File: config.mk
export PLATFORM = ihp-sg13g2
export DESIGN_NAME = jk_sync_counter
export DESIGN_NICKNAME = d
export VERILOG_FILES = /design/src/rtl/jk_pkg.sv /design/src/rtl/jk_ff_cell.sv /design/src/rtl/jk_sync_counter.sv
export SDC_FILE = /design/constraint.sdc
export NUM_CORES = 1
export LEC_CHECK = 0
export ABC_CLOCK_PERIOD_IN_PS = 1150
export BUFFER_PORTS_ARGS = -buffer_cell sg13g2_buf_2
export CORE_AREA = 18 18 81 84
export CTS_CLUSTER_SIZE = 6
export DETAILED_ROUTE_END_ITERATION = 8
export DIE_AREA = 0 0 99 102
export GPL_TIMING_DRIVEN = 0
export SETUP_SLACK_MARGIN = 0.4
export SLEW_MARGIN = 5
export SYNTH_ARGS = -nofsm -noshare
export SYNTH_HDL_FRONTEND = slang
export SYNTH_SLANG_ARGS = --single-unit
File: constraint.sdc
create_clock -name clk -period 1.15 [get_ports clk]
set_input_delay 0.115 -clock clk [delete_from_list [all_inputs] [get_ports clk]]
set_output_delay 0.115 -clock clk [all_outputs]
set_load 0.005 [all_outputs]
File: src/rtl/jk_pkg.sv
// -----------------------------------------------------------------------------
// jk_pkg
//
// Shared definitions for the JK-cell based counters.
//
//   jk_cmd_e         per-cell command (hold / reset / set / toggle)
//   jk_bit_ctl_t     one cell's control bundle: clock enable plus command
//   jk_cmd_to_jk()   maps a command onto the J/K pin pair, returned as {J,K}
//   jk_cmd_from_bit  turns a wanted bit value into a SET or RESET command
//   jk_clamp_value() highest legal count for a given modulus; load values
//                    above it are clamped to it, and the down-count wraps to it
//
// There are no ports, because this file is a package.
// -----------------------------------------------------------------------------
package jk_pkg;

    // Widest counter the cell bank supports.
    localparam int JK_MAX_WIDTH = 16;

    // The encoding matches the J/K truth table, so {J,K} == command bits.
    typedef enum logic [1:0] {
        JK_HOLD   = 2'b00,
        JK_RESET  = 2'b01,
        JK_SET    = 2'b10,
        JK_TOGGLE = 2'b11
    } jk_cmd_e;

    typedef struct packed {
        logic    ce;
        jk_cmd_e cmd;
    } jk_bit_ctl_t;

    localparam jk_bit_ctl_t JK_CTL_IDLE = '{ce: 1'b0, cmd: JK_HOLD};

    function automatic logic [1:0] jk_cmd_to_jk(input jk_cmd_e cmd);
        logic [1:0] jk;
        unique case (cmd)
            JK_HOLD:   jk = 2'b00;
            JK_RESET:  jk = 2'b01;
            JK_SET:    jk = 2'b10;
            JK_TOGGLE: jk = 2'b11;
            default:   jk = 2'b00;
        endcase
        return jk;
    endfunction

    function automatic jk_cmd_e jk_cmd_from_bit(input logic b);
        return b ? JK_SET : JK_RESET;
    endfunction

    function automatic int jk_clamp_value(input int modulus);
        return modulus - 1;
    endfunction

endpackage : jk_pkg

File: src/rtl/jk_ff_cell.sv
// -----------------------------------------------------------------------------
// jk_ff_cell
//
// This is a single JK flip-flop with a clock enable. Q and Qbar are held in
// separate registers, so each one is a true registered output.
//
// Ports
//   clk   in   rising-edge clock
//   rst   in   synchronous reset, active-high (Q=0, Qbar=1)
//   ce    in   clock enable; 0 holds the state whatever J/K are
//   j     in   J input
//   k     in   K input
//   q     out  registered state
//   qbar  out  registered complement of the state
//
// J/K truth table (applies when ce=1): 00 hold, 01 reset, 10 set, 11 toggle.
// -----------------------------------------------------------------------------
module jk_ff_cell (
    input  logic clk,
    input  logic rst,
    input  logic ce,
    input  logic j,
    input  logic k,
    output logic q,
    output logic qbar
);

    // NOTE: state is updated with non-blocking assignments, so every cell in
    // the bank samples the old value of q in the same edge.
    always_ff @(posedge clk) begin
        if (rst) begin
            q    <= 1'b0;
            qbar <= 1'b1;
        end else if (ce) begin
            unique case ({j, k})
                2'b01: begin
                    q    <= 1'b0;
                    qbar <= 1'b1;
                end
                2'b10: begin
                    q    <= 1'b1;
                    qbar <= 1'b0;
                end
                2'b11: begin
                    // On a toggle, the new Qbar is the old Q.
                    q    <= qbar;
                    qbar <= q;
                end
                default: begin
                    q    <= q;
                    qbar <= qbar;
                end
            endcase
        end
    end

endmodule : jk_ff_cell

File: src/rtl/jk_sync_counter.sv
// -----------------------------------------------------------------------------
// jk_sync_counter
//
// This is a synchronous modulo-MODULUS up/down counter made from a bank of
// JK flip-flop cells. The top level only works out the J/K/CE command for each
// bit and the terminal count. All state is held in jk_ff_cell instances.
//
// Parameters
//   WIDTH    counter width in bits (1..16)
//   MODULUS  counts run over 0..MODULUS-1 (2..2**WIDTH)
//
// Ports
//   clk       in   rising-edge clock
//   rst       in   synchronous reset, active-high (q=0, qbar=all-ones)
//   en        in   count enable; one step per cycle when high
//   up        in   direction: 1 = increment, 0 = decrement
//   load      in   synchronous parallel load (en/up are ignored)
//   load_val  in   load value; values >= MODULUS are clamped to MODULUS-1
//   q         out  current count (registered)
//   qbar      out  complement of q (registered, taken from the cells)
//   tc        out  terminal count, combinational:
//                  en & (up ? q==MODULUS-1 : q==0)
//
// Priority on each edge: rst > load > en > hold.
//
// Build option
//   JK_CNT_SATURATE_EN  when defined, the counter stops at the terminal
//                       value instead of wrapping. tc still asserts there.
// -----------------------------------------------------------------------------
module jk_sync_counter
    import jk_pkg::*;
#(
    parameter int WIDTH   = 4,
    parameter int MODULUS = 16
) (
    input  logic             clk,
    input  logic             rst,
    input  logic             en,
    input  logic             up,
    input  logic             load,
    input  logic [WIDTH-1:0] load_val,
    output logic [WIDTH-1:0] q,
    output logic [WIDTH-1:0] qbar,
    output logic             tc
);

    localparam logic [WIDTH-1:0] MAX_VAL = WIDTH'(jk_clamp_value(MODULUS));

    logic             at_max;
    logic             at_min;
    logic [WIDTH-1:0] load_eff;
    logic [WIDTH-1:0] carry_up;
    logic [WIDTH-1:0] borrow_dn;
    jk_bit_ctl_t      bit_ctl [WIDTH];

    assign at_max   = (q == MAX_VAL);
    assign at_min   = (q == '0);
    assign load_eff = (load_val > MAX_VAL) ? MAX_VAL : load_val;

    assign tc = en & (up ? at_max : at_min);

    // The ripple conditions for the binary count. Bit i toggles going up when
    // all lower bits are 1, and going down when all lower bits are 0.
    always_comb begin
        carry_up     = '0;
        borrow_dn    = '0;
        carry_up[0]  = 1'b1;
        borrow_dn[0] = 1'b1;
        for (int i = 1; i < WIDTH; i++) begin
            carry_up[i]  = carry_up[i-1]  &  q[i-1];
            borrow_dn[i] = borrow_dn[i-1] & ~q[i-1];
        end
    end

    // Per-bit command generation.
    //
    // Every branch starts from the idle default, so no latch can be inferred.
    // At the wrap points the natural toggle pattern would leave the legal
    // range whenever MODULUS < 2**WIDTH. In those cases the next value is
    // forced with explicit SET/RESET commands. When MODULUS == 2**WIDTH the
    // forced value is the same as the binary rollover.
    always_comb begin
        // NOTE: every cell command gets a default before any branch, so an
        // uncovered path holds instead of inferring a latch.
        for (int i = 0; i < WIDTH; i++) begin
            bit_ctl[i] = JK_CTL_IDLE;
        end

        if (load) begin
            for (int i = 0; i < WIDTH; i++) begin
                bit_ctl[i].ce  = 1'b1;
                bit_ctl[i].cmd = jk_cmd_from_bit(load_eff[i]);
            end
        end else if (en) begin
            if (up) begin
                if (at_max) begin
`ifdef JK_CNT_SATURATE_EN
                    // Stop at the top. The cells keep the idle default.
                    for (int i = 0; i < WIDTH; i++) begin
                        bit_ctl[i] = JK_CTL_IDLE;
                    end
`else
                    // Wrap MODULUS-1 -> 0.
                    for (int i = 0; i < WIDTH; i++) begin
                        bit_ctl[i].ce  = 1'b1;
                        bit_ctl[i].cmd = JK_RESET;
                    end
`endif
                end else begin
                    for (int i = 0; i < WIDTH; i++) begin
                        bit_ctl[i].ce  = carry_up[i];
                        bit_ctl[i].cmd = carry_up[i] ? JK_TOGGLE : JK_HOLD;
                    end
                end
            end else begin
                if (at_min) begin
`ifdef JK_CNT_SATURATE_EN
                    // Stop at zero. The cells keep the idle default.
                    for (int i = 0; i < WIDTH; i++) begin
                        bit_ctl[i] = JK_CTL_IDLE;
                    end
`else
                    // Wrap 0 -> MODULUS-1.
                    for (int i = 0; i < WIDTH; i++) begin
                        bit_ctl[i].ce  = 1'b1;
                        bit_ctl[i].cmd = jk_cmd_from_bit(MAX_VAL[i]);
                    end
`endif
                end else begin
                    for (int i = 0; i < WIDTH; i++) begin
                        bit_ctl[i].ce  = borrow_dn[i];
                        bit_ctl[i].cmd = borrow_dn[i] ? JK_TOGGLE : JK_HOLD;
                    end
                end
            end
        end
    end

    // The cell bank.
    for (genvar gi = 0; gi < WIDTH; gi++) begin : g_cell
        logic [1:0] jk;

        assign jk = jk_cmd_to_jk(bit_ctl[gi].cmd);

        jk_ff_cell u_cell (
            .clk  (clk),
            .rst  (rst),
            .ce   (bit_ctl[gi].ce),
            .j    (jk[1]),
            .k    (jk[0]),
            .q    (q[gi]),
            .qbar (qbar[gi])
        );
    end

endmodule : jk_sync_counter
File: ihp-sg13g2_excerpts/config.mk
# Excerpt of ihp-sg13g2/config.mk
# The design's config.mk overrides what is set with ?=.
export DONT_USE_CELLS += \
sg13g2_lgcp_1 \
sg13g2_sighold \
sg13g2_slgcp_1 \
sg13g2_dfrbp_2
export IO_PLACER_V ?= Metal2
export IO_PLACER_H ?= Metal3
export MIN_ROUTING_LAYER    ?= Metal2
export MAX_ROUTING_LAYER    ?= Metal5
File: ihp-sg13g2_excerpts/tech.lef
# Excerpt of ihp-sg13g2/lef/sg13g2_tech.lef
LAYER Metal2
  TYPE ROUTING ;
  DIRECTION VERTICAL ;
  PITCH 0.48 ;
  WIDTH 0.20 ;
END Metal2
LAYER Metal3
  TYPE ROUTING ;
  DIRECTION HORIZONTAL ;
  PITCH 0.42 ;
  WIDTH 0.20 ;
END Metal3
LAYER Metal4
  TYPE ROUTING ;
  DIRECTION VERTICAL ;
  PITCH 0.48 ;
  WIDTH 0.20 ;
END Metal4
LAYER Metal5
  TYPE ROUTING ;
  DIRECTION HORIZONTAL ;
  PITCH 0.42 ;
  WIDTH 0.20 ;
END Metal5
# Excerpt of ihp-sg13g2/lef/sg13g2_stdcell.lef
SITE CoreSite
  CLASS CORE ;
  SIZE 0.48 BY 3.78 ;
END CoreSite
File: ihp-sg13g2_excerpts/setRC.tcl
# Excerpt of ihp-sg13g2/setRC.tcl
# kohm/um and pF/um, for estimates until the routed wires are extracted.
set_layer_rc -layer Metal2 -resistance 2.53519E-03 -capacitance 1.69121E-04
set_layer_rc -layer Metal3 -resistance 1.54329E-03 -capacitance 1.82832E-04
set_layer_rc -layer Metal4 -resistance 6.31424E-04 -capacitance 1.66454E-04
set_layer_rc -layer Metal5 -resistance 6.84051E-04 -capacitance 8.57431E-05
set_wire_rc -signal -resistance 2.07259E-03 -capacitance 1.73072E-04
set_wire_rc -clock -resistance 2.48603E-03 -capacitance 1.44812E-04
File: ihp-sg13g2_excerpts/cells.lib
/* An excerpt, not the whole library; the values are those that the flow read. It holds, for a
   selection of cell families, the type with the most total area after synthesis of run 1. Some
   cells of the worst setup path after layout of run 1 are included. Delay tables are given for some
   arcs of that path, cut to the rows and columns near its slews and loads. Of an arc's conditions,
   only those that set its delay on the path are kept. The other tables are samples, cut to their
   first index points. Everything else is left out. */
/* ihp-sg13g2/lib/sg13g2_stdcell_typ_1p20V_25C.lib */
library (sg13g2_stdcell_typ_1p20V_25C) {
  delay_model : table_lookup;
  capacitive_load_unit (1,pf);
  leakage_power_unit : "1pW";
  time_unit : "1ns";
  voltage_unit : "1V";
  input_threshold_pct_fall : 50;
  input_threshold_pct_rise : 50;
  nom_temperature : 25;
  nom_voltage : 1.2;
  output_threshold_pct_fall : 50;
  output_threshold_pct_rise : 50;
  slew_lower_threshold_pct_fall : 20;
  slew_lower_threshold_pct_rise : 20;
  slew_upper_threshold_pct_fall : 80;
  slew_upper_threshold_pct_rise : 80;
  operating_conditions (sg13g2_stdcell_typ_1p20V_25C) {
    process : 1;
    temperature : 25;
    voltage : 1.2;
  }
  lu_table_template (TIMING_DELAY_7x7ds1) {
    variable_1 : input_net_transition;
    variable_2 : total_output_net_capacitance;
  }
  power_lut_template (passive_POWER_7x1ds1) {
    variable_1 : input_transition_time;
  }
  cell (sg13g2_a21oi_1) {
    area : 9.072;
    cell_leakage_power : 114.477;
    pin (Y) {
      direction : "output";
      function : "!((A1*A2)+B1)";
      max_capacitance : 0.3;
    }
    pin (A1) {
      direction : "input";
      capacitance : 0.00301392;
    }
    pin (A2) {
      direction : "input";
      capacitance : 0.00304949;
    }
    pin (B1) {
      direction : "input";
      capacitance : 0.00287829;
    }
  }
  cell (sg13g2_and4_2) {
    area : 16.3296;
    pin (X) {
      direction : "output";
      function : "(A*B*C*D)";
      max_capacitance : 0.6;
      timing () {
        related_pin : "A";
        timing_sense : positive_unate;
        timing_type : combinational;
        cell_rise (TIMING_DELAY_7x7ds1) {
          index_1 ("0.0186, 0.0966, 0.174");
          index_2 ("0.001, 0.0468, 0.078");
          values ( \
            "0.14227, 0.241777, 0.28901", \
            "0.174226, 0.273951, 0.321487", \
            "0.202519, 0.303009, 0.350588" \
          );
        }
      }
    }
    pin (A) {
      direction : "input";
      capacitance : 0.00237367;
    }
    pin (B) {
      direction : "input";
      capacitance : 0.00249258;
    }
    pin (C) {
      direction : "input";
      capacitance : 0.00249039;
    }
    pin (D) {
      direction : "input";
      capacitance : 0.0024971;
    }
  }
  cell (sg13g2_buf_1) {
    area : 7.2576;
    cell_leakage_power : 110.317;
    pin (X) {
      direction : "output";
      function : "A";
      max_capacitance : 0.3;
    }
    pin (A) {
      direction : "input";
      capacitance : 0.00226339;
    }
  }
  cell (sg13g2_buf_16) {
    area : 45.36;
    pin (X) {
      direction : "output";
      function : "A";
      max_capacitance : 4.8;
      timing () {
        related_pin : "A";
        timing_sense : positive_unate;
        timing_type : combinational;
        cell_rise (TIMING_DELAY_7x7ds1) {
          index_1 ("0.0186, 0.0966, 0.174");
          index_2 ("0.001, 0.3744");
          values ( \
            "0.0559696, 0.129942", \
            "0.09361, 0.168776", \
            "0.118026, 0.195208" \
          );
        }
      }
    }
    pin (A) {
      direction : "input";
      capacitance : 0.0170499;
    }
  }
  cell (sg13g2_dfrbpq_1) {
    area : 48.9888;
    cell_leakage_power : 510.516;
    pin (Q) {
      direction : "output";
      function : "IQ";
      max_capacitance : 0.3;
    }
    pin (CLK) {
      direction : "input";
      capacitance : 0.00276968;
      internal_power () {
        rise_power (passive_POWER_7x1ds1) {
          index_1 ("0.0186, 0.0966");
          values ( \
            "0.0110468, 0.0106605" \
          );
        }
      }
    }
    pin (D) {
      direction : "input";
      capacitance : 0.00141962;
    }
    pin (RESET_B) {
      direction : "input";
      capacitance : 0.00508666;
    }
    ff (IQ,IQN) {
      clear : "RESET_B'";
      clocked_on : "CLK";
      next_state : "D";
    }
  }
  cell (sg13g2_dfrbpq_2) {
    area : 50.8032;
    pin (Q) {
      direction : "output";
      function : "IQ";
      max_capacitance : 0.6;
      timing () {
        related_pin : "CLK";
        timing_sense : non_unate;
        timing_type : rising_edge;
        cell_rise (TIMING_DELAY_7x7ds1) {
          index_1 ("0.0186, 0.0966");
          index_2 ("0.001, 0.0468");
          values ( \
            "0.167479, 0.239245", \
            "0.205028, 0.276785" \
          );
        }
      }
    }
    pin (CLK) {
      direction : "input";
      capacitance : 0.00277906;
    }
    pin (D) {
      direction : "input";
      capacitance : 0.00142328;
    }
    pin (RESET_B) {
      direction : "input";
      capacitance : 0.00513072;
    }
    ff (IQ,IQN) {
      clear : "RESET_B'";
      clocked_on : "CLK";
      next_state : "D";
    }
  }
  cell (sg13g2_mux2_1) {
    area : 18.144;
    pin (X) {
      direction : "output";
      function : "(!S*A0)+(S*A1)";
      max_capacitance : 0.3;
      timing () {
        related_pin : "S";
        timing_sense : positive_unate;
        timing_type : combinational;
        when : "(!A0 * A1)";
        cell_fall (TIMING_DELAY_7x7ds1) {
          index_1 ("0.0186, 0.0966");
          index_2 ("0.001, 0.0234, 0.039");
          values ( \
            "0.108231, 0.174103, 0.210186", \
            "0.13872, 0.20482, 0.241274" \
          );
        }
      }
    }
    pin (A0) {
      direction : "input";
      capacitance : 0.00278055;
    }
    pin (A1) {
      direction : "input";
      capacitance : 0.00288461;
    }
    pin (S) {
      direction : "input";
      capacitance : 0.00505031;
    }
  }
  cell (sg13g2_nand3_1) {
    area : 9.072;
    cell_leakage_power : 87.1848;
    pin (Y) {
      direction : "output";
      function : "!(A*B*C)";
      max_capacitance : 0.3;
    }
    pin (A) {
      direction : "input";
      capacitance : 0.00287977;
    }
    pin (B) {
      direction : "input";
      capacitance : 0.00300949;
    }
    pin (C) {
      direction : "input";
      capacitance : 0.00297917;
    }
  }
  cell (sg13g2_o21ai_1) {
    area : 9.072;
    pin (Y) {
      direction : "output";
      function : "!((A1+A2)*B1)";
      max_capacitance : 0.3;
      timing () {
        related_pin : "A2";
        timing_sense : negative_unate;
        timing_type : combinational;
        cell_fall (TIMING_DELAY_7x7ds1) {
          index_1 ("0.0186, 0.0966");
          index_2 ("0.001, 0.0234");
          values ( \
            "0.0393224, 0.133673", \
            "0.0625656, 0.168741" \
          );
        }
      }
    }
    pin (A1) {
      direction : "input";
      capacitance : 0.00337155;
    }
    pin (A2) {
      direction : "input";
      capacitance : 0.0033406;
    }
    pin (B1) {
      direction : "input";
      capacitance : 0.00320963;
    }
  }
  cell (sg13g2_or2_1) {
    area : 9.072;
    pin (X) {
      direction : "output";
      function : "(A+B)";
      max_capacitance : 0.3;
      timing () {
        related_pin : "B";
        timing_sense : positive_unate;
        timing_type : combinational;
        cell_fall (TIMING_DELAY_7x7ds1) {
          index_1 ("0.0186, 0.0966, 0.174");
          index_2 ("0.001, 0.0234");
          values ( \
            "0.0860163, 0.150795", \
            "0.117977, 0.183621", \
            "0.140645, 0.207804" \
          );
        }
      }
    }
    pin (A) {
      direction : "input";
      capacitance : 0.00246875;
    }
    pin (B) {
      direction : "input";
      capacitance : 0.00229712;
    }
  }
}
# == Cells and area after synthesis of run 1, for the excerpt's cell types ==
# synth_cells_by_type
lib_cell,n,area_um2
dfrbpq_1,8,391.9
a21oi_1,8,72.6
nand3_1,8,72.6
buf_1,9,65.3
o21ai_1,7,63.5
mux2_1,1,18.1
or2_1,2,18.1
and4_2,1,16.3
types not in the excerpt (20),53,544.1
all cells,97,1262.6

# == Slew, load and delay along the final worst setup path of run 1 ==
# Loads are pin plus wire capacitance. Wire resistance can move a delay away from a plain table lookup.
# layout_launch
path_kind,flip-flop to flip-flop
launch_clock_arrival_ns,0.1490
# layout_arcs
lib_cell,arc,edge_in_out,wire_delay_in_ns,in_slew_ns,fanout,load_pF,cell_delay_ns,t_out_ns
dfrbpq_2,CLK to Q,rise to rise,0.0000,0.0502,2,0.0197,0.2119,0.3609
buf_8,A to X,rise to rise,0.0002,0.0523,2,0.0213,0.0802,0.4413
buf_16,A to X,rise to rise,0.0001,0.0252,5,0.0312,0.0650,0.5064
and4_2,A to X,rise to rise,0.0006,0.0218,3,0.0208,0.1865,0.6935
buf_8,A to X,rise to rise,0.0002,0.0748,3,0.0123,0.0875,0.7812
o21ai_1,A2 to Y,rise to fall,0.0002,0.0223,1,0.0064,0.0633,0.8447
mux2_1,S to X,fall to fall,0.0000,0.0693,1,0.0035,0.1354,0.9802
or2_1,B to X,fall to fall,0.0000,0.0367,1,0.0021,0.0966,1.0768
# layout_capture
arrival_time_ns,1.0768
required_time_ns,1.1920
path_slack_ns,0.1152

==> results.md, run 1 <==
Status:
- The flow ran to the end, and the final reports show no timing, DRC or antenna violations.

Floorplan:
- The width of the die is about 100 um.
- The die is 102 um tall.
- The core footprint is 0.00401 mm^2.
- The flow inserted 0 tap cells.
- The starting density of the core is about a third.
- The floorplan step defined a die boundary enclosing about 0.010 mm^2.
- Pin placement for this block handled 18 I/O pins.
- The number of placement rows is 17.

Timing:
- The worst pin sits at a relative slew slack of 92.8%.
- The post-route worst setup slack is 0.115 ns.
- The setup clock skew after layout is 0.00837 ns.
- The setup-violating endpoint count in the final report is 0.
- The worst path needs 1.03 ns of the cycle, external delays included.
- The number of pins with negative max-slew slack in the final report is 0.
- The max-fanout violation count is 0.
- The slew at the pin closest to its max-slew limit is 0.180 ns.
- In the finished design, the share of the clock period the worst path needs comes to around 90%.
- The worst hold margin is 0.141 ns.
- Derived from the worst setup path, the maximum achievable clock frequency is 966 MHz.
- The total negative slack is 0 ns.
- Setup repair after global routing could not meet its margin everywhere.
- The final hold violation count is 0.

Setup path:
- The critical path required time is 1.19 ns.
- The internal reg-to-reg setup slack is 0.12 ns.
- The critical path start-end classification is reg -> reg.
- The gate family responsible for the most delay along the worst path is simple AND/OR/NAND/NOR gates.
- The library cell appearing most often on the critical path is sg13g2_buf_8.
- The type of destination of the critical path is a flop.
- Data on the critical path arrives at its endpoint at 1.08 ns.
- The largest individual stage delay along the critical path comes from the cell sg13g2_dfrbpq_2.
- In this design, the stage delay of the slowest critical-path cell is 0.21 ns.
- The number of buffer and inverter instances along the worst setup path is 3.
- The number of cells on the worst reg-to-reg path is 7.
- Along the worst path, the maximum fanout reaches 5.
- The endpoint identified for the worst register-to-register timing path is g_cell[3].u_cell.qbar$_SDFFE_PP1P_.
- In this run the critical register-to-register path is launched from g_cell[1].u_cell.q$_SDFFE_PP0P_.
- The kind of start point of the critical path is a flop.
- The critical path goes through buf_8, buf_16, and4_2, buf_8, o21ai_1, mux2_1, or2_1.

Drt:
- The detail route stage leaves a number of antenna-violating nets equal to 0.
- The final routed DRC violation total is 0.
- For this block, the initial DRC count from the detailed router was 90.
- After detailed routing, the wire length on Metal2 is between 1500 and 2000 um.
- The routed length on Metal4 is 147 um.
- The wire length per cell is about 21 um.
- The final layout contains routed wiring with a total length of 3020 um.
- In the detailed route, the total length drawn on Metal3 is 1110 um.
- In the routed layout, each cell is associated on average with a via count of between 5 and 6.
- The routed layout has 837 vias.
- The first-pass iteration count of the detailed router is 4.

CTS:
- TritonCTS created 3 clock buffers.
- The maximum clock insertion buffer count is 2.
- The cell at the root of the clock tree is sg13g2_buf_2.
- The H-tree depth is 1.
- After clock tree synthesis, the clock-pin slew on the worst setup and hold paths is 0.06 ns.
- The clock latency on the worst-skew pair is between 0.15 and 0.2 ns.
- TritonCTS built the clock tree.
- The number of hold-repair buffers added at the cts stage is 0.
- For this design, the sink count on the clock tree is 8.

Yosys:
- The combinational family with the most area after synthesis is simple AND/OR/NAND/NOR gates.
- The post-synthesis compound-gate area fraction is 23.4%.
- Each instance of the synthesized netlist takes up on average 13.0 um^2.
- The synthesized design contains 8 register bits.
- The warning count from the yosys run is 1.
- The number of distinct standard cells referenced by the synthesized netlist is 28.
- The xor/xnor share of the synthesized area is 0%.
- The share of the Yosys chip area taken by registers is a little under a third.
- The mapped netlist covers 0.00126 mm^2.
- Of the total synthesized cell area, the portion taken by AND, OR, NAND and NOR gates is 30.0%.
- Measured against the total synthesized area, the mux share comes to 1.44%.
- Synthesis produced a netlist whose cell count is 97.

Global routing:
- After global routing the overflow that remains totals 0.
- The pin count of the biggest net entering global routing is 9.
- In this run the most used layer during global routing was Metal2.
- The first global-routing pass estimated 4800 um of wire.
- The number of antenna violations at the first check in global routing is 0.
- The via count of the first global-routing pass is 781.
- The global-route track usage on Metal2 is 12.8%.
- Global routing used 4.34% of the available tracks.
- Global routing consumed, on the Metal3 layer, under 10% of the routing resources.
- The Metal4 capacity usage during global routing is 0%.

Placed design:
- The port buffer count is 16.
- The congestion estimate from routability-driven global placement came to 0.452.
- The post-place instance area is roughly 0.0015 mm^2.
- At the placement stage, the worst setup path has a slack of 0.0446 ns.
- Detailed placement finished with a half-perimeter wire length of 2170 um.

Cells and area:
- The fraction of final layout cells with drive strength greater than 1 is 30.8%.
- 0 antenna diodes ended up in the layout.
- Relative to the synthesized area, the layout overhead comes to 44.3%.
- The sequential cell area is just under 400 um^2.
- The area taken by multi-input logic gates is 708 um^2.
- The final non-filler cell area is about 0.0018 mm^2.
- The net count of the finished layout is 154.
- Counting the fill cells in the layout gives 259.

Flow run:
- The count of maximum capacitance violations is 0.

Pwr:
- For this design the static power due to leakage is about 0.15 uW.
- The maximum ir drop on the vdd rail is 6050 uV.
- Power spread over the standard cell area amounts to 426 mW/mm^2.

Hold path:
- The min-delay analysis places its worst path in the category in -> reg.
- Counting instances, the worst hold path has a depth of 2.
- The endpoint with the worst hold slack is g_cell[0].u_cell.q$_SDFFE_PP0P_.
- In this run the most critical hold path is launched from rst.
placed cells by master (no fill, tap or decap), drive strengths merged, types with 3 or more instances in the layout:
cell	count
and2	4
tiehi	8
inv	8
a22oi	6
or2	3
nand3	8
nor2b	4
buf	51
o21ai	7
nor2	7
a21oi	8
a221oi	3
nand2	4
dfrbpq	8
a21o	4
stage by stage:
| stage | std cells | power (uW) | util [%] |
|---|---|---|---|
| 2_1_floorplan | 104 | 522 | - |
| 3_3_place_gp | 120 | 573 | 36.6 |
| 3_5_place_dp | 126 | 584 | 37.7 |
| 4_1_cts | 142 | 750 | 43.3 |
| 5_1_grt | 143 | 820 | 45.4 |
| 6_report | 143 | 776 | 45.4 |
synthesized netlist by cell type:
| library cell | count | area [um^2] |
|---|---|---|
| sg13g2_a21oi_1 | 8 | 72.6 |
| sg13g2_nand2b_1 | 1 | 9.07 |
| sg13g2_dfrbpq_1 | 8 | 392 |
| sg13g2_buf_8 | 2 | 47.2 |
| sg13g2_nor2_1 | 7 | 50.8 |
| sg13g2_or2_2 | 1 | 10.9 |
| sg13g2_or4_2 | 1 | 16.3 |
| sg13g2_or2_1 | 2 | 18.1 |
| sg13g2_nor3_1 | 1 | 9.07 |
| sg13g2_inv_1 | 8 | 43.5 |
| sg13g2_mux2_1 | 1 | 18.1 |
| sg13g2_nand3_1 | 8 | 72.6 |
| sg13g2_o21ai_1 | 7 | 63.5 |
| sg13g2_nand4_1 | 1 | 10.9 |
| sg13g2_or3_1 | 1 | 12.7 |
| sg13g2_a21o_1 | 4 | 50.8 |
| sg13g2_and4_2 | 1 | 16.3 |
| sg13g2_buf_1 | 9 | 65.3 |
| sg13g2_and3_1 | 2 | 25.4 |
| sg13g2_nor2b_2 | 1 | 12.7 |
| sg13g2_nor4_2 | 1 | 21.8 |
| sg13g2_and2_1 | 4 | 36.3 |
| sg13g2_a22oi_1 | 6 | 65.1 |
| sg13g2_nor2b_1 | 3 | 27.2 |
| sg13g2_buf_4 | 1 | 14.5 |
| sg13g2_a221oi_1 | 3 | 43.5 |
| sg13g2_tiehi | 1 | 7.26 |
| sg13g2_nand2_1 | 4 | 29.0 |
where the power goes:
| part | internal [uW] | switching [uW] |
|---|---|---|
| combinational | 149 | 104 |
| sequential | 392 | 11.1 |
| clock | 51.8 | 67.2 |
how the worst max path moves through the flow:
stage	startpoint	end	slack, ns	cells after the start
2_1_floorplan	g_cell[1].u_cell.q$_SDFFE_PP0P_	g_cell[3].u_cell.qbar$_SDFFE_PP1P_	0.28	5
3_3_place_gp	g_cell[2].u_cell.q$_SDFFE_PP0P_	g_cell[3].u_cell.qbar$_SDFFE_PP1P_	0.19	4
3_5_place_dp	g_cell[1].u_cell.q$_SDFFE_PP0P_	g_cell[3].u_cell.qbar$_SDFFE_PP1P_	0.04	6
4_1_cts	g_cell[1].u_cell.q$_SDFFE_PP0P_	g_cell[3].u_cell.qbar$_SDFFE_PP1P_	0.10	7
5_1_grt	g_cell[1].u_cell.q$_SDFFE_PP0P_	tc	0.05	5
6_report	g_cell[1].u_cell.q$_SDFFE_PP0P_	g_cell[3].u_cell.qbar$_SDFFE_PP1P_	0.12	7
layout make-up:
| cell class | instances | area share (%) |
|---|---|---|
| Timing Repair Buffer | 36 | 25.4 |
| Sequential cell | 8 | 21.7 |
| Tie cell | 8 | 3.19 |
| Clock buffer | 3 | 1.49 |
| Inverter | 8 | 2.39 |
| Buffer | 12 | 6.97 |
| Multi-Input combinational cell | 68 | 38.8 |
state kept, by name, indices dropped and copies added, names as in the netlist:
name,cells
g_cell.u_cell.q,4
g_cell.u_cell.qbar,4
kinds of logic (layout without fill, tap and decap cells):
group	after synthesis	in the layout
buffers and inverters	20	59
other	1	8
and+or+nand+nor	39	39
DFF	8	8
muxes	1	1
AOI/OAI and AO/OA	28	28
worst reg2reg max path, stage by stage, from the launching register on:
cell and delay [ns]:
sg13g2_dfrbpq_2 0.21, sg13g2_buf_8 0.08, sg13g2_buf_16 0.07, sg13g2_and4_2 0.19, sg13g2_buf_8 0.09, sg13g2_o21ai_1 0.06, sg13g2_mux2_1 0.14, sg13g2_or2_1 0.10
what timing repair did:
item	in CTS	in global routing
cloned	0	0
pin swaps	9	9
setup buffers	13	1
resized for setup	15	12
setup endpoints to repair	9	10
layer usage:
layer   share of wire, %  up-vias
Metal4               4.9        0
Metal3                37       41
Metal1                 -      430
Metal2                58      366
Metal5                 0        -
No activity file was read; power rests on OpenSTA's default activity.
==> inputs of run 2 (changes only) <==
--- a/config.mk
+++ b/config.mk
@@ -8,6 +8,7 @@
 export ABC_CLOCK_PERIOD_IN_PS = 1150
 export BUFFER_PORTS_ARGS = -buffer_cell sg13g2_buf_2
 export CORE_AREA = 18 18 81 84
+export CTS_BUF_LIST = sg13g2_buf_16
 export CTS_CLUSTER_SIZE = 6
 export DETAILED_ROUTE_END_ITERATION = 8
 export DIE_AREA = 0 0 99 102
==> run 2 against run 1 <==
Via count fell by 1.7%. Count of clock-buffer cells in the layout is the same. Global-route usage up 0.24 points. Setup slack better by 0.033 ns. Sequential power about the same. Highest routed layer unchanged.
==> results.md, run 2 (synthesized netlist as in run 1, its figures left out) <==
Setup path:
- The worst setup path is launched from a flop.
- The number of cells on the worst reg-to-reg path is 6 (-1).
- The critical path required time is 1.15 ns (-0.04 ns).
- The maximum fanout encountered on the critical timing path is 4 (-1).
- The critical path start-end classification is reg -> reg.
- For this design, the slowest cell found on the critical path is sg13g2_nor4_2.
- In this design, the largest share of critical-path delay is due to simple AND/OR/NAND/NOR gates.
- The library cell appearing most often on the critical path is sg13g2_buf_2.
- The critical path data arrival time is 1.01 ns (-0.07 ns).
- The number of gates on the worst path with buffers counted is 6 (-1).
- STA classifies the critical path endpoint as a flop.
- The number of buffer and inverter instances along the worst setup path is 2 (-1).
- The worst stage delay on the critical path is 0.19 ns (-0.02 ns).
- Walking the worst path, the cells encountered are buf_2, nor4_2, buf_2, o21ai_1, mux2_1, or2_1.

Pwr:
- The switching share of total power is 19.6% (-3.9 points).
- The internal power of the cells is 901 uW (+52%).
- The clock network fraction of total power came to 43.6% (+28 points).
- The proportion of power drawn by flip-flops and latches was 36.1% (-16 points).
- The net switching power was 220 uW (+21%).
- The static leakage was 0.147 uW (-1.1%).
- The fraction of power consumed by combinational cells was 20.3% (-12 points).
- The maximum ir drop on the vdd rail is 7150 uV (+18%).
- The power density over the cells is 605 mW/mm^2 (+42%).

Timing:
- The max-fanout violation count came to 0 (unchanged).
- The share of the clock period used by the worst path after layout is 87.1% (-2.9 points).
- Setup repair after global routing could not meet its margin everywhere.
- The total negative slack was 0 ns (unchanged).
- The worst max-slew margin expressed relative to the limit is 93.0% (+0.15 points).
- The achievable frequency is 998 MHz (+3.3%).
- The setup-violating endpoint count in the final report was 0 (unchanged).
- The post-route worst setup slack was 0.148 ns (+0.0331 ns).
- The minimum period implied by the final worst setup slack was 1.00 ns (-0.0331 ns).
- The setup clock skew after layout was 0.00113 ns (-0.00723 ns).
- The final hold violation count was 0 (unchanged).
- The slew at the pin closest to its max-slew limit is 0.176 ns (-0.00386 ns).
- The number of pins with negative max-slew slack in the final report is 0 (unchanged).

Status:
- The flow ran to the end, and the final reports show no timing, DRC or antenna violations.

Drt:
- The final routed DRC violation total is 0 (unchanged).
- The number of DRC violations after detailed-routing iteration 0 was 27 (-70%).
- The routed wire length was 3030 um (+0.23%).
- The count of vias placed by the detailed router was 823 (-1.7%).
- The wire length per cell is 21.2 um (+0.23%).
- The remaining number of nets flagged by the antenna check after routing is 0 (unchanged).
- The vias per cell is 5.76 (-1.7%).
- The first-pass iteration count of the detailed router is 4 (unchanged).

Floorplan:
- The total number of tap cells came to 0 (unchanged).
- The number of placement rows was 17 (unchanged).
- The die area is 0.0101 mm^2 (unchanged).
- The core footprint is 0.00401 mm^2 (unchanged).
- The starting density of the core came to 31.5% (unchanged).
- The total I/O pin count is 18 (unchanged).
- The width of the die is 99 um (unchanged).
- The floorplan die height is 102 um (unchanged).

Placed design:
- The global placement routability congestion is 0.452 (unchanged).
- The half-perimeter wire length after placement came to 2170 um (unchanged).
- The cell total after placement was 126 (unchanged).
- The port buffer count was 16 (unchanged).
- The post-placement setup slack is 0.0446 ns (unchanged).
- The post-place instance area is 0.00151 mm^2 (unchanged).

Cells and area:
- The share of the core filled with cells was 46.2% (+0.81 points).
- The fraction of final layout cells with drive strength greater than 1 came to 30.1% (-0.70 points).
- The layout net count came to 154 (unchanged).
- The area growth from synthesis to layout is 46.8%.
- In the final layout, the registers with the most flip-flops are g_cell.u_cell.q (4), g_cell.u_cell.qbar (4).
- The sequential cell area is 396 um^2 (unchanged).
- The area taken by multi-input logic gates is 715 um^2 (+1.0%).
- In the layout the commonest cells are 22 x sg13g2_buf_2, 19 x sg13g2_buf_1, 8 x sg13g2_inv_1, 8 x sg13g2_nand3_1, 8 x sg13g2_tiehi.
- The antenna cell count is 0 (unchanged).
- The most common cell after layout, fill and taps aside is sg13g2_buf_2.
- The final non-filler cell area is 0.00185 mm^2 (+1.8%).
- The filler cell count is 256 (-1.2%).
- The final cell count without fillers is 143 (unchanged).

Global routing:
- The pin count of the biggest net entering global routing was 9 (unchanged).
- The global-route wire length before repair is 4900 um (+2.1%).
- The total track usage was 4.58% (+0.24 points).
- The number of antenna violations at the first check in global routing is 0 (unchanged).
- The global-route congestion overflow total is 0 (unchanged).
- The via count of the first global-routing pass is 765 (-2.0%).

CTS:
- The clock tree from TritonCTS is built.
- The number of clock sinks is 8 (unchanged).
- The clock latency on the worst-skew pair is 0.12 ns (-0.04 ns).
- The H-tree depth is 1 (unchanged).
- The maximum clock insertion buffer count is 2 (unchanged).
- The clock input transition at the sequential cells of the worst setup and hold paths is 0.02 ns (-0.04 ns).
- The tree is rooted in a sg13g2_buf_16.
- The number of hold-repair buffers added at the cts stage came to 0 (unchanged).
- The number of buffers created by CTS is 3 (unchanged).

Flow run:
- The count of maximum capacitance violations is 0 (unchanged).

Hold path:
- The hold-critical path depth is 2 (unchanged).
- The path class of the tightest hold or removal check is in -> reg.
==> run 2: power groups by stage <==
stage	clock network, uW	logic (uW)	registers (uW)
detailed placement	0	175	409
finish	488	228	405
global route	513	251	406
global placement	0	160	414
CTS	495	215	405
floorplan	0	113	409
==> run 2: stage by stage <==
stage	total power [uW]	hold slack, ns
final	1120	0.185
after global routing	1170	0.193
after CTS	1110	0.181
after detailed placement	584	0.306
after global placement	573	0.297
after floorplan	522	0.168
==> run 2: final cells by class <==
class                      instances  area share (%)
sequential                         8            21.3
timing repair buffer              36            20.5
inverter                           8            2.35
tie                                8            3.13
multi-input combinational         68            38.6
clock buffer                       3            7.34
buffer                            12            6.85
==> run 2: path summary, 6_finish.rpt <==
check	from	endpoint	slack (ns)
max	g_cell[1].u_cell.q$_SDFFE_PP0P_	g_cell[3].u_cell.qbar$_SDFFE_PP1P_	0.15
min	rst	g_cell[0].u_cell.q$_SDFFE_PP0P_	0.19
max reg2reg	g_cell[1].u_cell.q$_SDFFE_PP0P_	g_cell[3].u_cell.qbar$_SDFFE_PP1P_	0.15
min reg2reg	g_cell[1].u_cell.qbar$_SDFFE_PP1P_	g_cell[1].u_cell.q$_SDFFE_PP0P_	0.31
==> run 2: routing by layer <==
layer	routed length, um	part of all wire, %	GRT usage [%]
Metal5	0	0	0
Metal4	97	3.2	0
Metal3	1110	37	5.50
Metal2	1820	60	13.7
==> run 2: repair_timing <==
action	4_1_cts	5_1_grt
setup buffers	12	2
resized for setup	12	8
pin swaps	10	5
endpoints found under the setup margin	8	9
==> run 2: worst reg2reg max path: cells and delay by family, from the launching register on <==
kind                   cells  stage delay [ns]
AO/OA/AOI/OAI              1             0.07
buffers and inverters      2             0.21
flip-flops                 1             0.18
multiplexers               1             0.13
AND/OR/NAND/NOR            2             0.29
==> inputs of run 3 (changes only) <==
--- a/config.mk
+++ b/config.mk
@@ -6,13 +6,16 @@
 export NUM_CORES = 1
 export LEC_CHECK = 0
 export ABC_CLOCK_PERIOD_IN_PS = 1150
-export BUFFER_PORTS_ARGS = -buffer_cell sg13g2_buf_2
+export BUFFER_PORTS_ARGS = -buffer_cell sg13g2_buf_1
+export CELL_PAD_IN_SITES_DETAIL_PLACEMENT = 0
+export CELL_PAD_IN_SITES_GLOBAL_PLACEMENT = 1
 export CORE_AREA = 18 18 81 84
 export CTS_BUF_LIST = sg13g2_buf_16
 export CTS_CLUSTER_SIZE = 6
 export DETAILED_ROUTE_END_ITERATION = 8
 export DIE_AREA = 0 0 99 102
 export GPL_TIMING_DRIVEN = 0
+export PLACE_DENSITY_LB_ADDON = 0.1
 export SETUP_SLACK_MARGIN = 0.4
 export SLEW_MARGIN = 5
 export SYNTH_ARGS = -nofsm -noshare
==> run 3 against run 2 <==
Utilization increased by 0.36 points. Clock power is essentially flat. Critical path depth grew 1. Sequential share of layout area is 0.068 points lower. Clock skew increased by 0.0010 ns. Highest routed layer unchanged. Power fell by 0.14%.
==> results.md, run 3 (synthesized netlist as in run 1, its figures left out) <==
Status:
- The run finished with clean final reports.

Floorplan:
- The core footprint is 0.00401 mm^2 (unchanged).
- The number of placement rows is 17 (unchanged).
- The width of the die came to 99 um (unchanged).
- The total I/O pin count was 18 (unchanged).
- The die area is 0.0101 mm^2 (unchanged).
- The floorplan die height is 102 um (unchanged).
- The starting density of the core is 31.5% (unchanged).
- The total number of tap cells came to 0 (unchanged).

Setup path:
- The worst setup path is launched from a flop.
- The maximum fanout encountered on the critical timing path is 5 (+1).
- The type of destination of the critical path is a flop.
- The critical path data arrival time was 0.98 ns (-0.03 ns).
- The critical path start-end classification is reg -> reg.
- The critical path required time is 1.15 ns (about the same).

Hold path:
- The path type of the worst min-delay path is in -> reg.

Cells and area:
- The area growth from synthesis to layout is 48.0%.
- The antenna cell count is 0 (unchanged).
- The fraction of final layout cells with drive strength greater than 1 is 20.7% (-9.4 points).
- The layout net count was 156 (+1.3%).
- The library cell used most frequently in the layout, excluding fill and tap cells, is sg13g2_buf_1.
- The share of the core filled with cells is 46.6% (+0.36 points).
- In the final layout, the registers with the most flip-flops are g_cell.u_cell.q (4), g_cell.u_cell.qbar (4).
- The top cell types in the final layout, fill and taps aside, are 35 x sg13g2_buf_1, 8 x sg13g2_inv_1, 8 x sg13g2_nand3_1, 8 x sg13g2_tiehi.

Drt:
- The vias per cell came to 5.27 (-8.4%).
- The number of DRC violations after detailed-routing iteration 0 came to 51 (+89%).
- The final routed DRC violation total is 0 (unchanged).
- The first-pass iteration count of the detailed router is 4 (unchanged).
- The remaining number of nets flagged by the antenna check after routing is 0 (unchanged).
- The wire length per cell came to 20.5 um (-3.3%).
- The count of vias placed by the detailed router is 764 (-7.2%).
- The routed wire length is 2970 um (-2.0%).

Global routing:
- The pin count of the biggest net entering global routing is 9 (unchanged).
- The global-route congestion overflow total came to 0 (unchanged).
- The total track usage is 4.35% (-0.23 points).
- The via count of the first global-routing pass is 788 (+3.0%).
- The global-route wire length before repair is 4860 um (-0.74%).
- The number of antenna violations at the first check in global routing was 0 (unchanged).

Timing:
- The post-route worst setup slack is 0.166 ns (+0.0173 ns).
- The worst hold margin is 0.190 ns (+0.00473 ns).
- The total negative slack is 0 ns (unchanged).
- The minimum period implied by the final worst setup slack is 0.984 ns (-0.0173 ns).
- The slew at the pin closest to its max-slew limit was 0.164 ns (-0.0126 ns).
- The max-fanout violation count was 0 (unchanged).
- The final hold violation count is 0 (unchanged).
- Setup repair after global routing could not meet its margin everywhere.
- The number of pins with negative max-slew slack in the final report is 0 (unchanged).
- The achievable frequency is 1020 MHz (+1.8%).
- The share of the clock period used by the worst path after layout is 85.6% (-1.5 points).
- The setup clock skew after layout was 0.00218 ns (+0.00104 ns).
- The worst max-slew margin expressed relative to the limit is 93.5% (+0.50 points).
- The setup-violating endpoint count in the final report is 0 (unchanged).

CTS:
- The H-tree depth was 1 (unchanged).
- The clock latency on the worst-skew pair is 0.12 ns (about the same).
- The clock input transition at the sequential cells of the worst setup and hold paths is 0.02 ns (about the same).
- The number of clock sinks is 8 (unchanged).
- The number of hold-repair buffers added at the cts stage is 0 (unchanged).
- The number of buffers created by CTS was 3 (unchanged).
- The clock tree from TritonCTS is built.
- The maximum clock insertion buffer count is 2 (unchanged).
- The cell at the root of the clock tree is sg13g2_buf_16.

Flow run:
- The count of maximum capacitance violations is 0 (unchanged).

Pwr:
- The power density over the cells came to 599 mW/mm^2 (-0.91%).
- The maximum ir drop on the vdd rail is 6260 uV (-12%).
- The total power of the final layout is 1120 uW (-0.14%).
- The static leakage is 0.143 uW (-2.8%).

Placed design:
- The global placement routability congestion is 0.477 (+5.6%).
- The post-placement setup slack is 0.0424 ns (-0.00221 ns).
- The half-perimeter wire length after placement is 2230 um (+3.1%).
- The port buffer count came to 16 (unchanged).
## run 3: cell types whose count changed in the layout (fill, tap and decap cells not counted), sizes merged
| cell | change |
|---|---|
| buf | +2 |
## run 3: final timing paths
check,startpoint,endpoint,slack (ns),cells past startpoint
worst min register to register,g_cell[1].u_cell.qbar$_SDFFE_PP1P_,g_cell[1].u_cell.q$_SDFFE_PP0P_,0.30,2
worst max register to register,g_cell[1].u_cell.q$_SDFFE_PP0P_,g_cell[0].u_cell.q$_SDFFE_PP0P_,0.17,7
worst max-delay path,g_cell[1].u_cell.q$_SDFFE_PP0P_,g_cell[0].u_cell.q$_SDFFE_PP0P_,0.17,7
worst min-delay path,load_val[0],g_cell[0].u_cell.q$_SDFFE_PP0P_,0.19,3
## run 3: report_power, final
group	internal (uW)	switching (uW)
Combinational	126	98.2
Clock	379	108
Sequential	397	10.9
## run 3: area by class of cell
class	instances	area, um^2
inverters	8	43.5
clock buffers	3	136
tie cells	8	58.1
repair buffers	38	392
fillers	268	2140
flip-flops and latches	8	397
plain buffers	12	127
multi-input cells	68	715
## run 3: layer usage
layer | wire length (um) | track usage [%] | up-vias
Metal3 | 1320 | 6.95 | 9
Metal1 | - | - | 432
Metal2 | 1590 | 10.7 | 323
Metal4 | 52 | 0.0940 | 0
Metal5 | 0 | 0 | -
## run 3: stage by stage
stage               cell area (um^2)  std cells
floorplan                       1320        104
global placement                1440        120
detailed placement              1480        126
CTS                             1780        138
global route                    1870        145
finish                          1870        145
## run 3: critical path, stage by stage (launching register included)
cell             delay, ns
sg13g2_dfrbpq_2       0.19
sg13g2_buf_8          0.07
sg13g2_buf_16         0.06
sg13g2_and4_2         0.20
sg13g2_buf_1          0.10
sg13g2_o21ai_1        0.07
sg13g2_o21ai_1        0.11
sg13g2_a21oi_1        0.07
## run 3: what timing repair did
| item | 4_1_cts | 5_1_grt |
|---|---|---|
| pin swaps | 9 | 7 |
| setup endpoints to repair | 11 | 9 |
| resized for setup | 18 | 5 |
| setup buffers | 9 | 7 |
